`config.mk`:
```
export PLATFORM = ihp-sg13g2
export DESIGN_NAME = ef_tmr32_dtg_flat
export DESIGN_NICKNAME = d
export VERILOG_FILES = /design/src/rtl/ef_tmr32_dtg_if.sv /design/src/rtl/ef_tmr32_dtg.sv /design/src/flat_wrapper.sv
export SDC_FILE = /design/constraint.sdc
export NUM_CORES = 1
export LEC_CHECK = 0
export BUFFER_PORTS_ARGS = -buffer_cell sg13g2_buf_1
export CAP_MARGIN = 20
export CORE_MARGIN = 30
export CORE_UTILIZATION = 56
export DETAILED_ROUTE_END_ITERATION = 10
export GPL_ROUTABILITY_DRIVEN = 0
export PLACE_DENSITY = 0.88
export SLEW_MARGIN = 20
export SYNTH_ARGS = -nofsm -noshare
export SYNTH_HDL_FRONTEND = slang
export SYNTH_SLANG_ARGS = --single-unit
export TNS_END_PERCENT = 1
```
`constraint.sdc`:
```
create_clock -name clk_i -period 1.5 [get_ports clk_i]
set_input_delay 0.075 -clock clk_i [delete_from_list [all_inputs] [get_ports clk_i]]
set_output_delay 0.075 -clock clk_i [all_outputs]
set_load 0.1 [all_outputs]
```
`src/rtl/ef_tmr32_dtg_if.sv`:
```
// Signal bundle between the EF_TMR32 PWM/fault logic and the dead-time generator.
// The timer side uses master; the generator uses slave.
interface ef_tmr32_dtg_if #(
  parameter int DT_W = 8
);
  logic            en;
  logic            pwm_in;
  logic [DT_W-1:0] dt_rise;
  logic [DT_W-1:0] dt_fall;
  logic            fault_in;
  logic            fault_clr;
  logic            pwm_h;
  logic            pwm_l;
  logic            fault_o;
  logic            dt_busy;

  modport master (
    output en, pwm_in, dt_rise, dt_fall, fault_in, fault_clr,
    input  pwm_h, pwm_l, fault_o, dt_busy
  );

  modport slave (
    input  en, pwm_in, dt_rise, dt_fall, fault_in, fault_clr,
    output pwm_h, pwm_l, fault_o, dt_busy
  );
endinterface

```
`src/rtl/ef_tmr32_dtg.sv`:
```
// Complementary high/low gate generator with dead time and a filtered, latched fault.
// The bus interface DT_W must match this module's DT_W.
module ef_tmr32_dtg #(
  parameter int DT_W      = 8,
  parameter int FLT_FILT  = 4,
  parameter bit H_ACT_LOW = 1'b0,
  parameter bit L_ACT_LOW = 1'b0
) (
  input  logic              clk_i,
  input  logic              rst_i,
  ef_tmr32_dtg_if.slave     bus
);

  localparam int              FW       = $clog2(FLT_FILT + 1);
  localparam logic [FW-1:0]   FLT_MAX  = FW'(FLT_FILT);
  localparam logic [FW-1:0]   FLT_ONE  = FW'(1'b1);
  localparam logic [FW-1:0]   FLT_ZERO = {FW{1'b0}};
  localparam logic [DT_W-1:0] CNT_ZERO = {DT_W{1'b0}};
  localparam logic [DT_W-1:0] CNT_ONE  = DT_W'(1'b1);

  typedef enum logic [2:0] {
    ST_OFF     = 3'd0,
    ST_L_ON    = 3'd1,
    ST_DT_TO_H = 3'd2,
    ST_H_ON    = 3'd3,
    ST_DT_TO_L = 3'd4,
    ST_FAULT   = 3'd5
  } state_t;

  state_t          state_r;
  state_t          state_nxt_s;
  logic [DT_W-1:0] cnt_r;
  logic [DT_W-1:0] cnt_nxt_s;
  logic            fault_r;
  logic            fault_nxt_s;
  logic [1:0]      sync_r;
  logic [FW-1:0]   flt_cnt_r;
  logic            flt_act_s;
  logic            h_on_r;
  logic            l_on_r;
  logic            busy_r;

  assign flt_act_s = (flt_cnt_r == FLT_MAX);

  // Fault pin synchronizer and saturating run-length filter.
  always_ff @(posedge clk_i) begin
    if (rst_i) begin
      sync_r    <= 2'b00;
      flt_cnt_r <= FLT_ZERO;
    end else begin
      sync_r <= {sync_r[0], bus.fault_in};
      if (!sync_r[1]) begin
        flt_cnt_r <= FLT_ZERO;
      end else if (flt_cnt_r != FLT_MAX) begin
        flt_cnt_r <= flt_cnt_r + FLT_ONE;
      end else begin
        flt_cnt_r <= flt_cnt_r;
      end
    end
  end

  // Next-state decode: fault set beats clear, clear beats enable, enable beats PWM tracking.
  always_comb begin
    state_nxt_s = state_r;
    cnt_nxt_s   = cnt_r;
    fault_nxt_s = fault_r;
    if (flt_act_s) begin
      state_nxt_s = ST_FAULT;
      fault_nxt_s = 1'b1;
    end else if (state_r == ST_FAULT) begin
      if (bus.fault_clr) begin
        state_nxt_s = ST_OFF;
        fault_nxt_s = 1'b0;
      end else begin
        state_nxt_s = ST_FAULT;
      end
    end else if (!bus.en) begin
      state_nxt_s = ST_OFF;
    end else begin
      case (state_r)
        ST_OFF: state_nxt_s = ST_L_ON;
        ST_L_ON: begin
          if (!bus.pwm_in) begin
            state_nxt_s = ST_L_ON;
          end else if (bus.dt_rise == CNT_ZERO) begin
            state_nxt_s = ST_H_ON;
          end else begin
            state_nxt_s = ST_DT_TO_H;
            cnt_nxt_s   = bus.dt_rise;
          end
        end
        // A PWM reversal during dead time returns straight to the side still safe to drive.
        ST_DT_TO_H: begin
          if (!bus.pwm_in) begin
            state_nxt_s = ST_L_ON;
          end else if (cnt_r <= CNT_ONE) begin
            state_nxt_s = ST_H_ON;
          end else begin
            cnt_nxt_s = cnt_r - CNT_ONE;
          end
        end
        ST_H_ON: begin
          if (bus.pwm_in) begin
            state_nxt_s = ST_H_ON;
          end else if (bus.dt_fall == CNT_ZERO) begin
            state_nxt_s = ST_L_ON;
          end else begin
            state_nxt_s = ST_DT_TO_L;
            cnt_nxt_s   = bus.dt_fall;
          end
        end
        ST_DT_TO_L: begin
          if (bus.pwm_in) begin
            state_nxt_s = ST_H_ON;
          end else if (cnt_r <= CNT_ONE) begin
            state_nxt_s = ST_L_ON;
          end else begin
            cnt_nxt_s = cnt_r - CNT_ONE;
          end
        end
        default: state_nxt_s = ST_OFF;
      endcase
    end
  end

  // State register with gate flops loaded from the next-state decode.
  always_ff @(posedge clk_i) begin
    if (rst_i) begin
      state_r <= ST_OFF;
      cnt_r   <= CNT_ZERO;
      fault_r <= 1'b0;
      h_on_r  <= 1'b0;
      l_on_r  <= 1'b0;
      busy_r  <= 1'b0;
    end else begin
      state_r <= state_nxt_s;
      cnt_r   <= cnt_nxt_s;
      fault_r <= fault_nxt_s;
      h_on_r  <= (state_nxt_s == ST_H_ON);
      l_on_r  <= (state_nxt_s == ST_L_ON);
      busy_r  <= (state_nxt_s == ST_DT_TO_H) || (state_nxt_s == ST_DT_TO_L);
    end
  end

  assign bus.pwm_h   = h_on_r ^ H_ACT_LOW;
  assign bus.pwm_l   = l_on_r ^ L_ACT_LOW;
  assign bus.fault_o = fault_r;
  assign bus.dt_busy = busy_r;

endmodule
```
`src/flat_wrapper.sv`:
```
// flat-port wrapper written by rule: the top's interface ports become plain ports
module ef_tmr32_dtg_flat 
#(
  parameter int DT_W      = 8,
  parameter int FLT_FILT  = 4,
  parameter bit H_ACT_LOW = 1'b0,
  parameter bit L_ACT_LOW = 1'b0
)
  (clk_i, rst_i, bus_en, bus_pwm_in, bus_dt_rise, bus_dt_fall, bus_fault_in, bus_fault_clr, bus_pwm_h, bus_pwm_l, bus_fault_o, bus_dt_busy);
  ef_tmr32_dtg_if #(.DT_W(DT_W)) bus_i ();
  input  logic clk_i;
  input  logic rst_i;
  input wire logic [$bits(bus_i.en)-1:0] bus_en;
  input wire logic [$bits(bus_i.pwm_in)-1:0] bus_pwm_in;
  input wire logic [$bits(bus_i.dt_rise)-1:0] bus_dt_rise;
  input wire logic [$bits(bus_i.dt_fall)-1:0] bus_dt_fall;
  input wire logic [$bits(bus_i.fault_in)-1:0] bus_fault_in;
  input wire logic [$bits(bus_i.fault_clr)-1:0] bus_fault_clr;
  output wire logic [$bits(bus_i.pwm_h)-1:0] bus_pwm_h;
  output wire logic [$bits(bus_i.pwm_l)-1:0] bus_pwm_l;
  output wire logic [$bits(bus_i.fault_o)-1:0] bus_fault_o;
  output wire logic [$bits(bus_i.dt_busy)-1:0] bus_dt_busy;
  assign bus_i.en = bus_en;
  assign bus_i.pwm_in = bus_pwm_in;
  assign bus_i.dt_rise = bus_dt_rise;
  assign bus_i.dt_fall = bus_dt_fall;
  assign bus_i.fault_in = bus_fault_in;
  assign bus_i.fault_clr = bus_fault_clr;
  assign bus_pwm_h = bus_i.pwm_h;
  assign bus_pwm_l = bus_i.pwm_l;
  assign bus_fault_o = bus_i.fault_o;
  assign bus_dt_busy = bus_i.dt_busy;
  ef_tmr32_dtg #(.DT_W(DT_W), .FLT_FILT(FLT_FILT), .H_ACT_LOW(H_ACT_LOW), .L_ACT_LOW(L_ACT_LOW)) u_core (.clk_i(clk_i), .rst_i(rst_i), .bus(bus_i));
endmodule
```
; Yosys cells after proc, flatten, opt, wreduce, memory -nomap -nowiden
; Cells that the tools add are included.
[totals]
in_bits = 22
output_inout_bits = 4
wordCells = 65
regBits = 20
[classes]
eq_ne = 17
magnitude_cmp = 1
n_addsub = 2
n_mux = 24
reduce_logical = 10
bitwise_logic = 3
[op_table]
columns = op, n
row1 = $mux W8, 7
row2 = $mux W3, 11
row3 = $pmux W8 S4, 1
row4 = $logic_not A8 Y1, 2
row5 = $pmux W3 S5, 1
row6 = $eq A3 B2 Y1 const B, 4
row7 = $eq A3 B3 Y1 const B, 4
row8 = $ne A2 B2 Y1 const B, 6
row9 = $reduce_and A10 Y1, 1
row10 = $le A8 B1 Y1 const B, 1
row11 = $sub A8 B1 Y8 const B, 1
row12 = $eq A3 B1 Y1 const B, 2
row13 = $mux W1, 4
row14 = $reduce_bool A2 Y1, 2
row15 = $reduce_bool A4 Y1, 1
row16 = $add A3 B1 Y3 const B, 1
row17 = $logic_not A3 Y1, 1
row18 = $ne A3 B3 Y1 const B, 1
row19 = $not A1 Y1, 3
row20 = $reduce_and A2 Y1, 1
row21 = $reduce_or A2 Y1, 1
row22 = $logic_or A1 B1 Y1, 1

; Depth between registers and ports, before layout
; Gate-level depths: netlist (run 1).
[logic_depth]
depth_word = 9
ltp_mapped = 8

; Least setup slack after synthesis (run 1)
; Ideal clock, no wire load.
[synth_timing]
path_type = register to register
start = reg u_core.cnt_r[1]
end = reg u_core.cnt_r[3]
path_slack_ps = 338
path_stages_with_launch = 8
path_buffers = 1
required_ps = 1378
period_less_slack_ps = 1162
arrival_ps = 1040
cell_sequence = dfrbpq_1 > nor4_1 > a22oi_1 > nor3_1 > a21oi_1 > nand2_1 > buf_4 > mux2_1
[synth_via]
elab_chain_cells = 4
[synth_lines]
columns = element, line
row1 = from (decl), ef_tmr32_dtg.sv:32  ; logic [DT_W-1:0] cnt_r;
row2 = from (signal assigned), ef_tmr32_dtg.sv:137  ; cnt_r <= cnt_nxt_s;
row3 = $sub A8 B1 Y8 or $le A8 B1 Y1 (tied branches), -
row4 = $mux W8 *, "ef_tmr32_dtg.sv:96, ef_tmr32_dtg.sv:115"
row5 = "$mux W8, on equally long branches", "ef_tmr32_dtg.sv:113, ef_tmr32_dtg.sv:94"
row6 = $pmux W8 S4 *, ef_tmr32_dtg.sv:80  ; case (state_r)
; Every way passes the cells marked *; elsewhere a longest branch is shown, timed or not. The select of a mux whose other input is x is not followed.
; A chain may end at the register's enable or synchronous reset.

; Worst setup path in the final report (run 1)
[layout_timing]
start = reg u_core.cnt_r[1]
end = reg u_core.cnt_r[7]
; Same word-level chain as after synthesis.

==> results of run 1 <==
-- logic make-up after synthesis --
logic type / after synthesis / share of synthesized area
other: 1 / 0.00317
xor gates and xnor gates: 10 / 0.0633
buffers and inverters: 11 / 0.0483
muxes: 8 / 0.0633
DFF: 20 / 0.428
AOI/OAI and AO/OA: 31 / 0.141
and+or+nand+nor: 64 / 0.253
-- metal layers --
layer,share of wire,global-route usage
Metal2,0.56,0.106
Metal3,0.40,0.0612
Metal4,0.039,0
Metal5,0,0
-- power breakdown --
| part | total, mW | switching [mW] | internal (mW) |
|---|---|---|---|
| clock network | 0.177 | 0.111 | 0.0664 |
| logic | 0.0988 | 0.0581 | 0.0407 |
| registers | 0.735 | 0.00558 | 0.729 |
-- timing repair --
action                                 CTS  global route
setup endpoints to repair                0             0
hold buffers                             0             1
endpoints found under the hold margin    0             1
resized for setup                        0             0
-- cells in the mapped netlist --
cell type / instances
nand3_1: 1
buf_8: 2
buf_1: 1
xnor2_1: 7
a22oi_1: 5
nor4_1: 6
nor2_1: 12
nand2b_1: 3
nor2b_1: 12
inv_1: 6
nor3_1: 8
nand2_1: 10
o21ai_1: 13
nand3b_1: 3
nor2b_2: 1
mux2_1: 8
buf_4: 1
and2_1: 1
tiehi: 1
a21oi_1: 7
buf_2: 1
nor2_2: 2
a221oi_1: 6
dfrbpq_1: 20
or2_2: 4
xor2_1: 3
or3_1: 1
-- final cells by class --
type / count / area, µm²
Tie cell: 20 / 145
Timing Repair Buffer: 33 / 250
Inverter: 6 / 32.7
Clock buffer: 5 / 45.4
Multi-Input combinational cell: 113 / 1190
Fill cell: 189 / 1180
Sequential cell: 20 / 980
-- worst paths after layout --
path                   endpoint  slack (ns)  depth (start not counted)
min          u_core.bus.dt_busy        0.06                          2
min reg2reg    u_core.sync_r[1]        0.27                          1
max reg2reg     u_core.cnt_r[7]        0.11                          7
max             u_core.cnt_r[7]        0.11                          7
-- critical path: cells and delay by family (launching register included) --
kind	cells	cell delay [ns]
and+or+nand+nor	3	0.42
AOI/OAI and AO/OA	2	0.26
DFF	1	0.24
muxes	1	0.19
buffers and inverters	1	0.16
-- state kept, by name (all words and copies together), names as in the netlist --
signal and cells:
u_core.bus.dt_busy 1, u_core.cnt_r 8, u_core.bus.fault_o 1, u_core.bus.pwm_l 1
u_core.bus.pwm_h 1, u_core.flt_cnt_r 3, u_core.sync_r 2, u_core.state_r 3
==> flow_summary.yaml, run 1 <==
clock_network:
  cts_max_level: 2
  cts_setup_buffers: 0
  clock-sinks: 20
  cts_buffer_depth: 2
  clk_pin_slew_ns: 0.06
  cts_buffers: 5
  cts_root_buf: "buf_2"
  cts_tree: "built"
  clk_latency_ns: 0.19
final_layout:
  area_growth_pct: 15.5
  final_util: 0.691
  drive_gt1_frac: 0.0660
  final_cells: 197
  final_area_um2: 2650
  final_cell_mix: "31 x buf_1, 20 x dfrbpq_1, 20 x tiehi, 13 x o21ai_1"
  nets: 221
  antenna_cells: 0
  final_common_cell: "buf_1"
timing:
  tns_ns: 0
  rsz0062_at_grt: "false"
  fin_worst_skew_ns: 0.00611
  whs_ns: 0.0583
  period_minus_slack_ns: 1.39
  drv_fanout: 0
  worst_pin_slew_ns: 0.428
  slew_violations: 0
  finalSetupViolCount: 0
  max_freq_mhz: 722
  fin_crit_sh: 0.924
  hold_viol_final: 0
  max_slew_margin: 0.829
  final.setup.worst_slack_ns: 0.114
floorplanning:
  die_h_um: 124
  core_region_area_um2: 3830
  ios: 26
  taps: 0
  rows: 16
  chipWidth_um: 124
  start_util: 0.598
  dieArea_um2: 15400
placed_design:
  dpl-instance-area_um2: 2590
  place_inst: 191
  portBuffers: 25
  dp_hpwl_mm: 3.67
  post-place-ws_ns: 0.138
power_and_ir_drop:
  pwr_density_cell_nw_per_um2: 382
  peakVddDrop_mv: 3.69
  p_leak_nw: 85.8
  p_total_mw: 1.01
drt:
  wl_per_cell_um: 22.5
  first_pass_iters: 4
  viasPerCell: 5.80
  wl_metal3_mm: 1.80
  wl_mm: 4.44
  antenna_left: 0
  wl_metal4_um: 175
  wl_metal2_mm: 2.46
  route.vias.total: 1143
  dr.first_iter.drc_count: 71
  route.detailed.drc: 0
logic_synthesis:
  synth_warnings: 1
  ys_ff_latch: 20
  synth.area.top_cells: "dfrbpq_1 43%, mux2_1 6.3%, o21ai_1 5.1%"
  yosysTopAreaCellShare: 0.428
  synth_area_um2: 2290
  syn_avg_cell_area_um2: 15.8
  ys_types: 27
  synthCells: 145
  ys_seq_area_frac: 0.428
  yosys.area.top_type: "dfrbpq_1"
critical_path:
  end_kind: "register"
  worstPathArrival_ns: 1.47
  cpMaxStageDelayCell: "dfrbpq_1"
  path_max_fanout: 8
  max_stage_delay_ns: 0.24
  r2r_start: "u_core.cnt_r[1]"
  worstSetupStartpoint: "u_core.cnt_r[1]"
  startpoint_type: "register"
  crit_chain: "nor4_1, a22oi_1, nor3_1, a21oi_1, nand2_1, buf_2, mux2_1"
  crit_type: "register to register"
  cp.required_ns: 1.58
grt:
  track_usage: 0.0405
  antenna_found_initial: 0
  grt-ovfl-total: 0
  grt_pass1_vias: 1134
  grt_pass1_wl_mm: 6.89
  grt_start_max_net_pins: 9
status:
  status: "finished, final reports clean"
worst_hold_path:
  hp-class: "primary input to register"
  hp-start: "rst_i"
flow_run:
  maxCapViolCount: 0
(Power assumes the default switching activity.)
==> inputs of run 2 (changes only) <==
--- a/config.mk
+++ b/config.mk
@@ -5,6 +5,7 @@
 export SDC_FILE = /design/constraint.sdc
 export NUM_CORES = 1
 export LEC_CHECK = 0
+export ABC_AREA = 1
 export BUFFER_PORTS_ARGS = -buffer_cell sg13g2_buf_1
 export CAP_MARGIN = 20
 export CORE_MARGIN = 30
==> flow_summary.yaml, run 2 <==
logic_synthesis:
  synth_warnings: 1
  yosys.area.top_type: "dfrbpq_1"
  ys.flop_type: "dfrbpq_1"
  synthCells: 182
  ys_types: 24
  yosysTopAreaCellShare: 0.411
  ys_seq_area_frac: 0.411
  synth_area_um2: 2380
  ys_ff_latch: 20
  synthTopCellsByCount: "43 x nand2_1, 23 x nor2_1, 20 x dfrbpq_1, 20 x nor2b_1"
  synth.most_common_cell: "nand2_1"
  synth.area.top_cells: "dfrbpq_1 41%, nand2_1 13%, nor2b_1 7.6%"
  syn_avg_cell_area_um2: 13.1
timing:
  worst_pin_slew_ns: 0.423
  slew_violations: 0
  drv_fanout: 0
  fin_worst_skew_ns: 0.00724
  max_slew_margin: 0.831
  whs_ns: 0.0278
  tns_ns: 0
  period_minus_slack_ns: 1.29
  finalSetupViolCount: 0
  rsz0062_at_grt: "false"
  hold_viol_final: 0
  max_freq_mhz: 778
  fin_crit_sh: 0.857
placed_design:
  dp_hpwl_mm: 3.64
  dpl-instance-area_um2: 2690
  portBuffers: 25
clock_network:
  cts_setup_buffers: 0
  cts_buffer_depth: 2
  cts_root_buf: "buf_2"
  cts_max_level: 2
  clk_pin_slew_ns: 0.06
  cts_resized: 0
  clock-sinks: 20
  cts_hold_buffers: 0
  cts_buffers: 5
  cts_tree: "built"
  clk_latency_ns: 0.18
final_layout:
  nets: 257
  antenna_cells: 0
  largest_reg_flops: 8
  final_cell_mix: "43 x nand2_1, 30 x buf_1, 23 x nor2_1"
  multi_input_area_um2: 1220
  final_area_um2: 2730
  regArea_um2: 980
  top_register: "u_core.cnt_r"
  n_fill_cell: 236
  area_growth_pct: 14.5
  reg_top3: "u_core.cnt_r (8), u_core.flt_cnt_r (3), u_core.state_r (3)"
  final_util: 0.656
  drive_gt1_frac: 0.0858
  final_common_cell: "nand2_1"
drt:
  wl_per_cell_um: 18.2
  route.vias.total: 1164
  antenna_left: 0
  wl_metal4_um: 39
  top_layer: "Metal4"
  viasPerCell: 5.00
  wl_metal2_mm: 2.20
  first_pass_iters: 4
  wl_mm: 4.25
  route.detailed.drc: 0
  wl_metal3_mm: 2.01
  dr.first_iter.drc_count: 59
critical_path:
  crit_chain: "inv_4, nand2_2, nand2_2, inv_2, nor2b_2, nand4_1, nand3_1, buf_1, nand3_1, nand2_1, nor2b_1"
  startpoint_type: "register"
  cp.required_ns: 1.58
  end_kind: "register"
  cpMaxStageDelayCell: "dfrbpq_1"
  max_stage_delay_ns: 0.24
  crit_type: "register to register"
  path_max_fanout: 8
  worstPathArrival_ns: 1.36
grt:
  grt_pass1_wl_mm: 7.14
  grt_start_max_net_pins: 9
  track_usage: 0.0400
  antenna_found_initial: 0
  grt_pass1_vias: 1263
  grt-ovfl-total: 0
floorplanning:
  dieArea_um2: 15700
  core_region_area_um2: 4160
  taps: 0
  rows: 17
  die_h_um: 125
  chipWidth_um: 125
  ios: 26
  start_util: 0.573
power_and_ir_drop:
  p_leak_nw: 98.0
  p_total_mw: 1.02
  pwr_density_cell_nw_per_um2: 372
  peakVddDrop_mv: 3.48
flow_run:
  maxCapViolCount: 0
status:
  status: "finished, final reports clean"
worst_hold_path:
  hp-class: "primary input to register"
-- run 2: logic make-up (layout without fill, tap and decap cells) --
| logic type | after synthesis | count (layout) | share of synthesized area |
|---|---|---|---|
| compound gates | 14 | 14 | 0.0624 |
| xor+xnor | 2 | 2 | 0.0122 |
| buf+inv | 22 | 54 | 0.0746 |
| flops | 20 | 20 | 0.411 |
| other cells | 1 | 20 | 0.00304 |
| simple gates | 123 | 123 | 0.437 |
-- run 2: per-stage QoR --
stage | setup WS [ns] | std cells
6_report | 0.214 | 233
4_1_cts | 0.220 | 233
3_5_place_dp | 0.232 | 228
5_1_grt | 0.0996 | 233
3_3_place_gp | 0.280 | 228
2_1_floorplan | 0.394 | 201
-- run 2: critical path: cells and delay by family, from the launching register on --
| family | cells | cell delay [ns] |
|---|---|---|
| buf+inv | 3 | 0.26 |
| simple gates | 8 | 0.69 |
| flops | 1 | 0.24 |
-- run 2: where the power goes --
group          internal (mW)  total [mW]  switching [mW]
registers              0.733       0.738         0.00584
logic                 0.0427       0.108          0.0657
clock network         0.0662       0.168           0.102
total                  0.841        1.02           0.174
-- run 2: final cells by class --
type                            instances  share of cell area
Multi-Input combinational cell        139               0.447
Clock buffer                            5              0.0166
Timing Repair Buffer                   30              0.0797
Sequential cell                        20               0.359
Inverter                               19              0.0452
Tie cell                               20              0.0532
-- run 2: layer usage --
layer | GRT usage | vias up
Metal4 | 0 | 0
Metal3 | 0.0658 | 4
Metal1 | - | 682
Metal5 | 0 | -
Metal2 | 0.0978 | 478
-- run 2: final timing paths --
check / cells past startpoint / endpoint / startpoint / slack [ns]
max: 11 / u_core.cnt_r[5] / u_core.state_r[1] / 0.21
min: 2 / u_core.sync_r[0] / bus_fault_in / 0.03
max reg2reg: 11 / u_core.cnt_r[5] / u_core.state_r[1] / 0.21
min reg2reg: 1 / u_core.sync_r[1] / u_core.sync_r[0] / 0.27
==> inputs of run 3 (changes only) <==
--- a/config.mk
+++ b/config.mk
@@ -6,13 +6,14 @@
 export NUM_CORES = 1
 export LEC_CHECK = 0
 export ABC_AREA = 1
-export BUFFER_PORTS_ARGS = -buffer_cell sg13g2_buf_1
 export CAP_MARGIN = 20
 export CORE_MARGIN = 30
-export CORE_UTILIZATION = 56
+export CORE_UTILIZATION = 60
 export DETAILED_ROUTE_END_ITERATION = 10
+export DONT_BUFFER_PORTS = 1
 export GPL_ROUTABILITY_DRIVEN = 0
-export PLACE_DENSITY = 0.88
+export PLACE_DENSITY = 0.85
+export SKIP_CTS_REPAIR_TIMING = 1
 export SLEW_MARGIN = 20
 export SYNTH_ARGS = -nofsm -noshare
 export SYNTH_HDL_FRONTEND = slang
==> flow_summary.yaml, run 3 (synthesis gave the netlist of run 2 again) <==
status:
  status: "finished, final reports clean"
drt:
  viasPerCell: 5.67
  wl_metal4_um: 180
  route.vias.total: 1201
  wl_per_cell_um: 22.3
  wl_metal3_mm: 2.13
  first_pass_iters: 4
  dr.first_iter.drc_count: 97
  wl_mm: 4.73
  antenna_left: 0
  route.detailed.drc: 0
  wl_metal2_mm: 2.42
final_layout:
  final_area_um2: 2600
  nets: 236
  largest_reg_flops: 8
  final_cells: 212
  antenna_cells: 0
  multi_input_area_um2: 1220
  n_fill_cell: 204
  regArea_um2: 980
  top_register: "u_core.cnt_r"
  final_common_cell: "nand2_1"
  drive_gt1_frac: 0.0943
  final_cell_mix: "43 x nand2_1, 23 x nor2_1, 20 x nor2b_1, 20 x dfrbpq_1, 20 x tiehi"
  reg_top3: "u_core.cnt_r (8), u_core.flt_cnt_r (3), u_core.state_r (3)"
  area_growth_pct: 8.90
timing:
  finalSetupViolCount: 0
  tns_ns: 0
  hold_viol_final: 0
  whs_ns: 0.0101
  worst_pin_slew_ns: 0.428
  max_slew_margin: 0.829
  period_minus_slack_ns: 1.35
  max_freq_mhz: 743
  fin_worst_skew_ns: 0.0111
  slew_violations: 0
  fin_crit_sh: 0.897
  drv_fanout: 0
  final.setup.worst_slack_ns: 0.155
  rsz0062_at_grt: "false"
placed_design:
  post-place-ws_ns: 0.166
  place_inst: 205
  portBuffers: 0
  dpl-instance-area_um2: 2520
  dp_hpwl_mm: 4.01
critical_path:
  startpoint_type: "register"
  r2r-end: "u_core.cnt_r[2]"
  reg2reg_depth: 12
  path_depth: 12
  worstPathArrival_ns: 1.43
  critPathBufInv: 4
  endpoint: "u_core.cnt_r[2]"
  end_kind: "register"
  worstSetupStartpoint: "u_core.state_r[1]"
  cp.required_ns: 1.58
  crit_type: "register to register"
  cpMaxStageDelayCell: "dfrbpq_1"
  max_stage_delay_ns: 0.24
  r2r_slack_ns: 0.15
  path_max_fanout: 6
  cp_top_family: "simple AND/OR/NAND/NOR gates"
  r2r_start: "u_core.state_r[1]"
  crit_chain: "inv_4, nand2_2, nand2_2, inv_2, nor2b_2, nand4_1, nand3_1, buf_1, buf_1, nand3_1, nand2_1, nor2b_1"
grt:
  track_usage: 0.0422
  grt_pass1_wl_mm: 7.35
  antenna_found_initial: 0
  grt_pass1_vias: 1191
  grt-ovfl-total: 0
  grt_start_max_net_pins: 9
clock_network:
  clk_pin_slew_ns: 0.06
  cts_buffer_depth: 2
  clock-sinks: 20
  clk_latency_ns: 0.19
  cts_root_buf: "buf_2"
  cts_max_level: 2
  cts_buffers: 5
  cts_tree: "built"
floorplanning:
  ios: 26
  core_region_area_um2: 3770
  taps: 0
  rows: 16
  die_h_um: 123
  start_util: 0.632
  chipWidth_um: 123
  dieArea_um2: 15100
power_and_ir_drop:
  peakVddDrop_mv: 5.14
  p_leak_nw: 82.5
  pwr_density_cell_nw_per_um2: 389
flow_run:
  maxCapViolCount: 0
worst_hold_path:
  hold_depth: 2
  hp-class: "primary input to register"
[run 3: worst register-to-register path, delay by kind of cell, from the launching register on]
kind / cells / stage delay [ns]
AND/OR/NAND/NOR: 8 / 0.67
buffers and inverters: 4 / 0.34
flip-flops: 1 / 0.24
[run 3: report_power, final]
group / internal [mW] / total [mW] / switching (mW)
Combinational: 0.0370 / 0.0907 / 0.0537
Clock: 0.0664 / 0.174 / 0.107
Sequential: 0.732 / 0.746 / 0.0143
Total: 0.835 / 1.01 / 0.175
[run 3: cell type report]
cell class / instances / share of cell area
multi-input cells: 139 / 0.470
flip-flops and latches: 20 / 0.377
tie cells: 20 / 0.0559
clock buffers: 5 / 0.0175
repair buffers: 9 / 0.0321
inverters: 19 / 0.0475
[run 3: how the worst min path moves through the flow]
stage | slack (ns) | endpoint | from
6_report | 0.01 | u_core.state_r[2] | bus_en
3_3_place_gp | 0.13 | u_core.sync_r[1] | rst_i
2_1_floorplan | 0.17 | u_core.sync_r[0] | bus_fault_in
3_5_place_dp | 0.13 | u_core.sync_r[1] | rst_i
5_1_grt | 0.006 | u_core.state_r[2] | bus_en
4_1_cts | -0.08 | u_core.sync_r[0] | rst_i
[run 3: stage by stage]
stage               utilization  total power [mW]
CTS                       0.679              1.01
floorplan                     -             0.830
global placement          0.667             0.837
finish                    0.688              1.01
global route              0.688              1.04
detailed placement        0.667             0.842
[run 3: layer usage]
layer	part of all wire	global-route usage
Metal2	0.51	0.103
Metal3	0.45	0.0688
Metal4	0.038	0.000889
Metal5	0	0
